`config.mk`:
```
export PLATFORM = ihp-sg13g2
export DESIGN_NAME = div_bit
export DESIGN_NICKNAME = d
export VERILOG_FILES = /design/src/rtl/div_bit.sv
export SDC_FILE = /design/constraint.sdc
export NUM_CORES = 1
export LEC_CHECK = 0
export BUFFER_PORTS_ARGS = -buffer_cell sg13g2_buf_2
export CAP_MARGIN = 5
export CELL_PAD_IN_SITES_DETAIL_PLACEMENT = 0
export CELL_PAD_IN_SITES_GLOBAL_PLACEMENT = 2
export CORE_MARGIN = 20
export CORE_UTILIZATION = 38
export CTS_CLUSTER_DIAMETER = 80
export DETAILED_ROUTE_END_ITERATION = 7
export PLACE_DENSITY_LB_ADDON = 0.15
export RECOVER_POWER = 25
export SKIP_LAST_GASP = 1
export SYNTH_ARGS = -nofsm -noshare
export SYNTH_HDL_FRONTEND = slang
export SYNTH_SLANG_ARGS = --single-unit
export TNS_END_PERCENT = 30
```
`constraint.sdc`:
```
create_clock -name m_clock -period 2.45 [get_ports m_clock]
set_clock_uncertainty 0.05 [all_clocks]
set_input_delay 0.49 -clock m_clock [delete_from_list [all_inputs] [get_ports m_clock]]
set_output_delay 0.49 -clock m_clock [all_outputs]
set_load 0.005 [all_outputs]
```
`src/rtl/div_bit.sv`:
```
// ---------------------------------------------------------------------------
// div_bit : sequential unsigned restoring divider, 25-bit / 22-bit.
//
// It produces one quotient bit per clock. The fixed latency is 25 cycles
// from the accepting edge to the done pulse. Quotient bits shift into the
// dividend register as the dividend shifts out.
//
// Ports
//   m_clock       in   1   clock, rising edge
//   p_reset       in   1   synchronous active-high reset
//   div_bit1      in  25   dividend (sampled on accepting edge)
//   div_bit2      in  22   divisor  (sampled on accepting edge)
//   div_bit_exe   in   1   start request, accepted in IDLE or DONE
//   div_bit_busy  out  1   high while iterating
//   div_bit_done  out  1   one-cycle pulse when results update
//   div_bit_quot  out 25   quotient (registered, held)
//   div_bit_rem   out 22   remainder (registered, held)
//   div_bit_dbz   out  1   last completed operation had divisor == 0
// ---------------------------------------------------------------------------
module div_bit (
    input  logic        m_clock,
    input  logic        p_reset,
    input  logic [24:0] div_bit1,
    input  logic [21:0] div_bit2,
    input  logic        div_bit_exe,
    output logic        div_bit_busy,
    output logic        div_bit_done,
    output logic [24:0] div_bit_quot,
    output logic [21:0] div_bit_rem,
    output logic        div_bit_dbz
);

    typedef enum logic [1:0] {IDLE, RUN, DONE} state_t;

    state_t      state_q, state_d;
    logic [24:0] dvd_q,   dvd_d;    // dividend shifting out, quotient shifting in
    logic [21:0] dsr_q,   dsr_d;    // captured divisor
    // The partial remainder is always below the divisor, so its 23rd bit is
    // always zero. Only 22 bits are stored; the extra bit exists only in t.
    logic [21:0] prem_q,  prem_d;
    logic [4:0]  cnt_q,   cnt_d;
    logic [24:0] quot_q,  quot_d;
    logic [21:0] rem_q,   rem_d;
    logic        dbz_q,   dbz_d;
    logic        busy_q,  busy_d;
    logic        done_q,  done_d;

    logic [22:0] t;
    logic        ge;
    logic [21:0] prem_next;
    logic [24:0] quot_next;

    // Divide-by-zero override of the final quotient and remainder.
    function automatic logic [46:0] finalize(input logic [24:0] q,
                                             input logic [21:0] r,
                                             input logic        zero);
        if (zero)
            return {25'h1FFFFFF, 22'd0};
        else
            return {q, r};
    endfunction

    // One restoring iteration. Subtracting in 22 bits is exact whenever
    // t >= divisor, because the result is then below the divisor.
    always_comb begin
        t         = {prem_q, dvd_q[24]};
        ge        = (t >= {1'b0, dsr_q});
        prem_next = ge ? (t[21:0] - dsr_q) : t[21:0];
        quot_next = {dvd_q[23:0], ge};
    end

    always_comb begin
        state_d = state_q;
        dvd_d   = dvd_q;
        dsr_d   = dsr_q;
        prem_d  = prem_q;
        cnt_d   = cnt_q;
        quot_d  = quot_q;
        rem_d   = rem_q;
        dbz_d   = dbz_q;
        case (state_q)
            IDLE, DONE: begin
                if (div_bit_exe) begin
                    dvd_d   = div_bit1;
                    dsr_d   = div_bit2;
                    prem_d  = '0;
                    cnt_d   = 5'd24;
                    state_d = RUN;
                end else begin
                    state_d = IDLE;
                end
            end
            RUN: begin
                prem_d = prem_next;
                dvd_d  = quot_next;
                if (cnt_q == 5'd0) begin
                    state_d         = DONE;
                    {quot_d, rem_d} = finalize(quot_next, prem_next, dsr_q == 22'd0);
                    dbz_d           = (dsr_q == 22'd0);
                end else begin
                    cnt_d = cnt_q - 5'd1;
                end
            end
            default: state_d = IDLE;
        endcase
        busy_d = (state_d == RUN);
        done_d = (state_d == DONE);
    end

    always_ff @(posedge m_clock) begin
        if (p_reset) begin
            state_q <= IDLE;
            dvd_q   <= '0;
            dsr_q   <= '0;
            prem_q  <= '0;
            cnt_q   <= '0;
            quot_q  <= '0;
            rem_q   <= '0;
            dbz_q   <= 1'b0;
            busy_q  <= 1'b0;
            done_q  <= 1'b0;
        end else begin
            state_q <= state_d;
            dvd_q   <= dvd_d;
            dsr_q   <= dsr_d;
            prem_q  <= prem_d;
            cnt_q   <= cnt_d;
            quot_q  <= quot_d;
            rem_q   <= rem_d;
            dbz_q   <= dbz_d;
            busy_q  <= busy_d;
            done_q  <= done_d;
        end
    end

    assign div_bit_busy = busy_q;
    assign div_bit_done = done_q;
    assign div_bit_quot = quot_q;
    assign div_bit_rem  = rem_q;
    assign div_bit_dbz  = dbz_q;

endmodule
```
==> summary.txt, run 1 <==
Hold Buf Count CTS -> 0
Final setup violation count -> 0
Metal4 WL post-DR -> 729 um
Syn Inst Count -> 897
pwr dens -> 420 nW/um^2
RSZ-0062 raised after global routing -> no
diode count -> 0
leakage -> 1.22 uW
clock group share of total power -> 40.0%
area delta synth->final -> 20.9%
# rows -> 49
CTS max path bufs -> 3
WHS Path Cells -> 2
Post-Syn Area -> 13500 sq um
status -> finished with violations
clk root buf -> buf_8
CP Launch Type -> flop
Slew Viols, Final -> 0
tap cells -> 0
CTS H-tree lvls -> 5
first-pass GRT wire length -> 45100 um
Die Ht -> 228 um
Slew headroom -> 75.0%
hold endpoint -> div_bit_rem[10]
vias in the first global route -> 6841
Synth area leaders -> dfrbpq_1, nand2_1, a21oi_1
Die ar. -> 52100 sq um
Yosys warnings -> 1
DRC -> 0
DR vias -> 6507
final hold violations -> 0
antenna violations before repair -> 0
Main synth FF type -> dfrbpq_1
Cell Int Power -> 5300 uW
crit end category -> flop
Metal3 Wirelength -> 13300 um
Final HPWL DP -> 22800 um
max-fanout violation count -> 1
Reg2Reg Depth -> 13
Placer Congestion -> 0.525
Sw Share -> 22.3%
max cap viols -> 0
Netlist cell types -> 39
largest net degree at the start of global routing -> 17
top-count cell post-synth -> nand2_1
HP Class -> flop to flop
CTS tree -> built
Seq/Total Area, Yosys -> 45.1%
Gates resized, CTS repair -> 0
total I/O pin count -> 100
WP data required -> 2.64 ns
combinational cell fraction of total power -> 15.4%
Die Width -> 228 um
HP Start -> div_bit_rem[10]
Total GRT Usage -> 7.55%
failing checks -> max-fanout violations
Mean Syn Cell Area -> 15.0 sq um
RR Endpoint -> prem_q[20]
Metal2 wire length -> 15100 um
pin slew with the least headroom to its limit -> 0.627 ns
CP startpoint -> dsr_q[6]
fmax -> 462 MHz
WL final -> 29100 um
clock sink count -> 124
GRT Residual Overflow -> 0
top cell type's share of synthesized area -> 45.1%
Synth area leader -> dfrbpq_1
Port Buffer Count -> 99
share of power burned in registers -> 44.5%
Starting Density -> 38.7%
Core Util, Final -> 46.8%
Sum Neg Setup Slack -> 0 ns
critical path class -> flop to flop
first-pass iteration count of the detailed router -> 4
synthesized flop and latch total -> 124
min cycle time layout -> 2.16 ns
worst skew pair latency -> 0.37 ns
switching pwr -> 1520 uW
antenna-violating nets left -> 0
crit path max fanout -> 8
Post-synth top cells -> nand2_1, dfrbpq_1, nor2_1
WP data arrival -> 2.35 ns
core area -> 34800 sq um
Worst-path clk slew -> 0.03 ns
Reg2Reg Setup Slack -> 0.29 ns
Reg-to-Reg Start -> dsr_q[6]
WL per Instance -> 24.8 um
drt initial violations -> 262
layout cell share with drive strength beyond 1 -> 12.4%
postcts setup bufs -> 0
final worst path period share -> 88.3%
IR Drop Worst-Case VDD -> 8.95 mV
total CTS buffers -> 49
fin nets -> 1222
DR vias/cell -> 5.54
registers in the layout, summed over array words and instances (netlist names):
register	count
cnt_q	5
div_bit_dbz	1
div_bit_quot	25
div_bit_rem	22
dsr_q	22
dvd_q	25
prem_q	22
state_q	2
worst max-delay path by stage:
stage / to / depth (start not counted) / slack [ns]
finish: prem_q[20] / 13 / 0.29
global route: prem_q[16] / 13 / 0.02
CTS: prem_q[11] / 13 / 0.26
detailed placement: prem_q[11] / 13 / 0.28
global placement: prem_q[19] / 11 / 0.31
floorplan: prem_q[20] / 12 / 0.72
cell families (layout without fill, tap and decap cells):
kind of cell | count (synthesis) | count (layout) | share of synthesized area [%]
and+or+nand+nor | 449 | 449 | 28.7
other | 1 | 124 | 0.0539
buffers and inverters | 98 | 252 | 8.72
AOI/OAI and AO/OA | 189 | 189 | 13.5
xor gates and xnor gates | 35 | 35 | 3.78
muxes | 1 | 1 | 0.135
DFF | 124 | 124 | 45.1
worst max-delay path, cell delays in order (launching register included):
cell	delay (ns)
dfrbpq_1	0.18
buf_1	0.16
nand2b_1	0.11
o21ai_1	0.07
a221oi_1	0.21
nand3b_1	0.14
nand3_1	0.13
a221oi_1	0.19
or2_1	0.25
buf_8	0.15
buf_2	0.11
nor3_1	0.06
o21ai_1	0.10
nand4_1	0.12
metal layers:
metal / part of all wire, % / track usage [%] / up-vias
Metal1: - / - / 3540
Metal2: 52 / 18.1 / 2877
Metal3: 46 / 12.4 / 90
Metal4: 2.5 / 0.229 / 0
Metal5: 0 / 0 / -
power groups by stage:
stage,registers (uW),logic (uW),clock network (uW)
finish,3040,1050,2730
detailed placement,3060,1070,0
floorplan,3020,896,0
global placement,3060,1070,0
CTS,3040,1070,2780
global route,3050,1190,2880
layout make-up:
| cell class | instances | area [sq um] |
|---|---|---|
| Multi-Input combinational cell | 674 | 6200 |
| Fill cell | 2173 | 18500 |
| Tie cell | 124 | 900 |
| Sequential cell | 124 | 6070 |
| Clock inverter | 4 | 21.8 |
| Timing Repair Buffer | 181 | 1470 |
| Inverter | 18 | 98.0 |
| Clock buffer | 49 | 1500 |
metrics by stage:
step | instances | total power [uW] | setup slack, ns | area [sq um] | hold WS, ns
final | 1174 | 6820 | 0.286 | 16300 | 0.225
after global placement | 1121 | 4130 | 0.315 | 14800 | 0.222
after global routing | 1174 | 7130 | 0.0159 | 16300 | 0.216
after CTS | 1174 | 6890 | 0.262 | 16300 | 0.220
after detailed placement | 1121 | 4130 | 0.277 | 14800 | 0.225
after floorplan | 1020 | 3910 | 0.720 | 14400 | 0.220
cell usage in the layout, fill, tap and decap left out, types with 7 or more instances in the layout:
cell      instances
buf_8            34
buf_2            67
xor2_1            8
buf_16           16
nor2_1          102
o21ai_1          69
nor3_1           39
and3_1            7
a221oi_1          9
a21oi_1          93
nand3_1          21
nand2b_1         30
a21o_1           12
dfrbpq_1        124
nor2_2           11
buf_1           111
nand4_1          14
tiehi           124
xnor2_1          27
nand2_1         157
inv_1            22
nor2b_1          26
nor4_1            8
(Power assumes the default switching activity.)
==> run 2, diff against run 1 <==
--- a/config.mk
+++ b/config.mk
@@ -6,15 +6,16 @@
 export NUM_CORES = 1
 export LEC_CHECK = 0
 export BUFFER_PORTS_ARGS = -buffer_cell sg13g2_buf_2
-export CAP_MARGIN = 5
 export CELL_PAD_IN_SITES_DETAIL_PLACEMENT = 0
 export CELL_PAD_IN_SITES_GLOBAL_PLACEMENT = 2
 export CORE_MARGIN = 20
-export CORE_UTILIZATION = 38
+export CORE_UTILIZATION = 39
+export CTS_BUF_LIST = sg13g2_buf_4 sg13g2_buf_8
 export CTS_CLUSTER_DIAMETER = 80
 export DETAILED_ROUTE_END_ITERATION = 7
 export PLACE_DENSITY_LB_ADDON = 0.15
 export RECOVER_POWER = 25
+export SETUP_SLACK_MARGIN = 0.5
 export SKIP_LAST_GASP = 1
 export SYNTH_ARGS = -nofsm -noshare
 export SYNTH_HDL_FRONTEND = slang
==> summary.txt, run 2 (synthesized netlist as in run 1, its figures left out) <==
status -> finished with violations
failing checks -> max-fanout violations
CTS H-tree lvls -> 5
worst skew pair latency -> 0.30 ns
first-pass GRT wire length -> 45600 um
min cycle time layout -> 1.96 ns
Sum Neg Setup Slack -> 0 ns
pwr dens -> 392 nW/um^2
core area -> 33600 sq um
vias in the first global route -> 6762
fin nets -> 1257
worst setup margin -> 0.488 ns
pin slew with the least headroom to its limit -> 0.574 ns
total CTS buffers -> 49
CTS max path bufs -> 3
worst stage delay on the critical path -> 0.24 ns
max-fanout violation count -> 1
DR vias -> 6638
antenna violations before repair -> 0
diode count -> 0
HP Class -> flop to flop
Placed Area -> 14800 sq um
# rows -> 48
final hold violations -> 0
post-route cell area -> 16400 sq um
WP data required -> 2.58 ns
Port Buffer Count -> 99
clk root buf -> buf_8
Die ar. -> 51000 sq um
Metal3 Wirelength -> 13800 um
DRC -> 0
first-pass iteration count of the detailed router -> 4
crit path max fanout -> 8
crit end category -> flop
Metal4 WL post-DR -> 680 um
WL per Instance -> 24.7 um
IR Drop Worst-Case VDD -> 7.73 mV
Starting Density -> 40.0%
fmax -> 510 MHz
commonest non-fill, non-tap cell in the layout -> nand2_1
CP Launch Type -> flop
Slew headroom -> 77.1%
Final setup violation count -> 0
final worst path period share -> 80.1%
Worst-path clk slew -> 0.03 ns
commonest cells after routing, fill and taps aside -> nand2_1, buf_1, tiehi, dfrbpq_1, nor2_1
Metal2 wire length -> 15400 um
clock sink count -> 124
Final HPWL DP -> 23000 um
most frequent cell on the critical path -> nand4_1
Place WS -> 0.381 ns
CTS tree -> built
Placer Congestion -> 0.513
DR vias/cell -> 5.49
Die Width -> 226 um
antenna-violating nets left -> 0
Hold Buf Count CTS -> 0
Total GRT Usage -> 7.79%
area delta synth->final -> 21.8%
WP data arrival -> 2.09 ns
GRT Residual Overflow -> 0
largest net degree at the start of global routing -> 17
layout cell share with drive strength beyond 1 -> 15.3%
max cap viols -> 0
tap cells -> 0
total I/O pin count -> 100
drt initial violations -> 240
RSZ-0062 raised after global routing -> yes
leakage -> 1.13 uW
critical path class -> flop to flop
slowest CP cell -> or4_1
Core Util, Final -> 48.8%
WL final -> 29900 um
top layer in use -> Metal4
Slew Viols, Final -> 0
Die Ht -> 226 um
critical path cell sequence -> xnor2_1 > and4_2 > nand4_1 > or4_1 > nand3_1 > a221oi_1 > or2_1 > buf_8 > buf_16 > or4_2 > a21o_1 > nand4_1
-- run 2: area by class of cell --
class	count	area, sq um
clock buffers	49	1160
clock inverters	4	21.8
fillers	2124	17200
inverters	18	98.0
multi-input cells	674	6300
flip-flops and latches	124	6110
tie cells	124	900
repair buffers	216	1810
-- run 2: layer usage --
metal | vias to the layer above | global-route usage [%]
Metal3 | 96 | 12.9
Metal2 | 2942 | 18.8
Metal5 | - | 0
Metal4 | 0 | 0
Metal1 | 3600 | -
-- run 2: where the power goes --
group / internal, uW / total (uW) / switching [uW]
Sequential: 2960 / 3050 / 89.3
Clock: 1460 / 2170 / 705
Combinational: 524 / 1210 / 685
-- run 2: path summary, 6_finish.rpt --
check                                      end      startpoint  cells past startpoint  slack (ns)
worst min register to register  div_bit_rem[8]  div_bit_rem[8]                      2        0.23
worst max-delay path                prem_q[20]       dsr_q[11]                     12        0.49
worst min-delay path            div_bit_rem[8]  div_bit_rem[8]                      2        0.23
worst max register to register      prem_q[20]       dsr_q[11]                     12        0.49
-- run 2: critical path, delay by kind of cell (launching register included) --
| family | cells | cell delay, ns |
|---|---|---|
| buffers and inverters | 2 | 0.20 |
| xor gates and xnor gates | 1 | 0.10 |
| AOI/OAI and AO/OA | 2 | 0.21 |
| and+or+nand+nor | 7 | 1.06 |
| DFF | 1 | 0.21 |
-- run 2: timing repair --
item | CTS | global route
setup buffers | 4 | 32
gates cloned | 0 | 0
gates resized for setup | 24 | 29
pin swaps | 6 | 34
endpoints found under the setup margin | 32 | 50
-- run 2: metrics by stage --
| stage | total power [uW] | cells | hold WS (ns) |
|---|---|---|---|
| 2_1_floorplan | 3910 | 1020 | 0.220 |
| 3_5_place_dp | 4120 | 1120 | 0.225 |
| 5_1_grt | 6700 | 1209 | 0.249 |
| 6_report | 6430 | 1209 | 0.226 |
| 3_3_place_gp | 4130 | 1120 | 0.222 |
| 4_1_cts | 6330 | 1177 | 0.232 |
==> run 3, diff against run 2 <==
--- a/config.mk
+++ b/config.mk
@@ -9,7 +9,7 @@
 export CELL_PAD_IN_SITES_DETAIL_PLACEMENT = 0
 export CELL_PAD_IN_SITES_GLOBAL_PLACEMENT = 2
 export CORE_MARGIN = 20
-export CORE_UTILIZATION = 39
+export CORE_UTILIZATION = 35
 export CTS_BUF_LIST = sg13g2_buf_4 sg13g2_buf_8
 export CTS_CLUSTER_DIAMETER = 80
 export DETAILED_ROUTE_END_ITERATION = 7
==> constraint.sdc (replaced) <==
create_clock -name m_clock -period 1.6 [get_ports m_clock]
set_clock_uncertainty 0.05 [all_clocks]
set_input_delay 0.32 -clock m_clock [delete_from_list [all_inputs] [get_ports m_clock]]
set_output_delay 0.32 -clock m_clock [all_outputs]
set_load 0.005 [all_outputs]
==> summary.txt, run 3 (synthesized netlist as in run 1, its figures left out) <==
CP Launch Type -> flop
Sw Share -> 23.6%
drt initial violations -> 287
Hold Buf Count CTS -> 0
antenna violations before repair -> 0
antenna-violating nets left -> 0
Placed Area -> 15900 sq um
critical path class -> flop to flop
WP data required -> 1.72 ns
Worst-path clk slew -> 0.03 ns
worst setup margin -> -0.414 ns
Reg-to-Reg Start -> dsr_q[10]
hold endpoint -> dsr_q[18]
RR Endpoint -> prem_q[8]
combinational cell fraction of total power -> 22.4%
final worst path period share -> 126%
Die Ht -> 236 um
Metal2 wire length -> 17100 um
Metal3 Wirelength -> 14500 um
commonest cells after routing, fill and taps aside -> buf_1, nand2_1, tiehi, dfrbpq_1, buf_2
WL per Instance -> 24.1 um
CTS H-tree lvls -> 5
fin nets -> 1379
first-pass iteration count of the detailed router -> 4
layout cell share with drive strength beyond 1 -> 16.0%
DR vias/cell -> 5.27
total CTS buffers -> 49
Reg2Reg Setup Slack -> -0.41 ns
switching pwr -> 2420 uW
core area -> 37800 sq um
leakage -> 1.33 uW
worst skew pair latency -> 0.31 ns
clk root buf -> buf_8
fmax -> 496 MHz
Cell Int Power -> 7870 uW
final-layout fill cell count -> 2418
status -> finished with violations
max cap viols -> 0
Placer Congestion -> 0.509
# rows -> 51
CTS max path bufs -> 3
Slew Viols, Final -> 0
Sum Neg Setup Slack -> -17.44 ns
Place WS -> -0.473 ns
Metal4 WL post-DR -> 469 um
first-pass GRT wire length -> 49200 um
share of power burned in registers -> 44.9%
WP data arrival -> 2.14 ns
RSZ-0062 raised after global routing -> yes
Final setup violation count -> 67
worst hold slack -> 0.141 ns
top layer in use -> Metal4
pwr dens -> 591 nW/um^2
pin slew with the least headroom to its limit -> 0.427 ns
area delta synth->final -> 29.4%
HP Start -> div_bit2[18]
final hold violations -> 0
IR Drop Worst-Case VDD -> 17.0 mV
crit end category -> flop
WHS Path Cells -> 3
Reg2Reg Depth -> 14
DR vias -> 7016
total I/O pin count -> 100
vias in the first global route -> 7402
Slew headroom -> 83.0%
CTS tree -> built
min cycle time layout -> 2.01 ns
largest net degree at the start of global routing -> 17
HP Class -> primary input to flop
Port Buffer Count -> 99
WL final -> 32100 um
max-fanout violation count -> 1
failing checks -> max-fanout violations, negative setup slack
commonest non-fill, non-tap cell in the layout -> buf_1
Die Width -> 236 um
Final HPWL DP -> 25300 um
Starting Density -> 35.6%
Die ar. -> 55700 sq um
post-route cell area -> 17400 sq um
crit path max fanout -> 7
DRC -> 0
Total GRT Usage -> 7.79%
GRT Residual Overflow -> 0
diode count -> 0
clock group share of total power -> 32.7%
Core Util, Final -> 46.1%
clock sink count -> 124
tap cells -> 0
==> run 3: worst max-delay path by stage <==
stage,start,endpoint,slack (ns),depth (start not counted)
global route,dsr_q[10],prem_q[18],-0.50,13
finish,dsr_q[10],prem_q[8],-0.41,14
floorplan,dsr_q[10],prem_q[20],-0.12,12
global placement,prem_q[4],prem_q[18],-0.44,11
detailed placement,dsr_q[6],div_bit_rem[19],-0.47,11
CTS,dsr_q[9],prem_q[19],-0.35,13
==> run 3: repair_timing <==
item | CTS | global route
gates cloned | 0 | 0
pin swaps | 17 | 31
setup buffers | 13 | 11
setup endpoints to repair | 113 | 123
gates resized for setup | 14 | 19
endpoints found under the hold margin | 0 | 0
==> run 3: critical path, cell delays in order, from the launching register on <==
cell and delay [ns]:
dfrbpq_1 0.19, nor2b_2 0.15, nor4_2 0.09, a221oi_1 0.14, buf_2 0.13, nand3b_1 0.09
nand3_1 0.13, a221oi_1 0.21, or2_2 0.17, buf_8 0.09, buf_2 0.08, buf_8 0.08
nor2_2 0.03, xnor2_1 0.14, o21ai_1 0.11
==> run 3: per-layer routing <==
layer   global-route usage (%)  up-vias
Metal4                       0        0
Metal2                    18.8     3109
Metal1                       -     3840
Metal5                       0        -
Metal3                    13.0       67
==> run 3: layout make-up <==
cell class                 instances  area, sq um  area share [%]
inverter                          18         98.0           0.563
tie                              124          900            5.17
clock inverter                     4         21.8           0.125
multi-input combinational        674         6270            36.0
timing repair buffer             338         2880            16.6
clock buffer                      49         1160            6.64
sequential                       124         6080            34.9
==> run 3: per-stage QoR <==
step	power [uW]	std cells
after floorplan	5980	1020
after global placement	6570	1254
after detailed placement	6580	1254
after CTS	10100	1320
after global routing	10800	1331
final	10300	1331
==> run 3: power by group through the flow <==
stage / Sequential [uW] / Clock [uW] / Combinational, uW
floorplan: 4620 / 0 / 1360
global placement: 4650 / 0 / 1920
detailed placement: 4650 / 0 / 1920
CTS: 4620 / 3420 / 2100
global route: 4640 / 3580 / 2560
finish: 4620 / 3370 / 2310
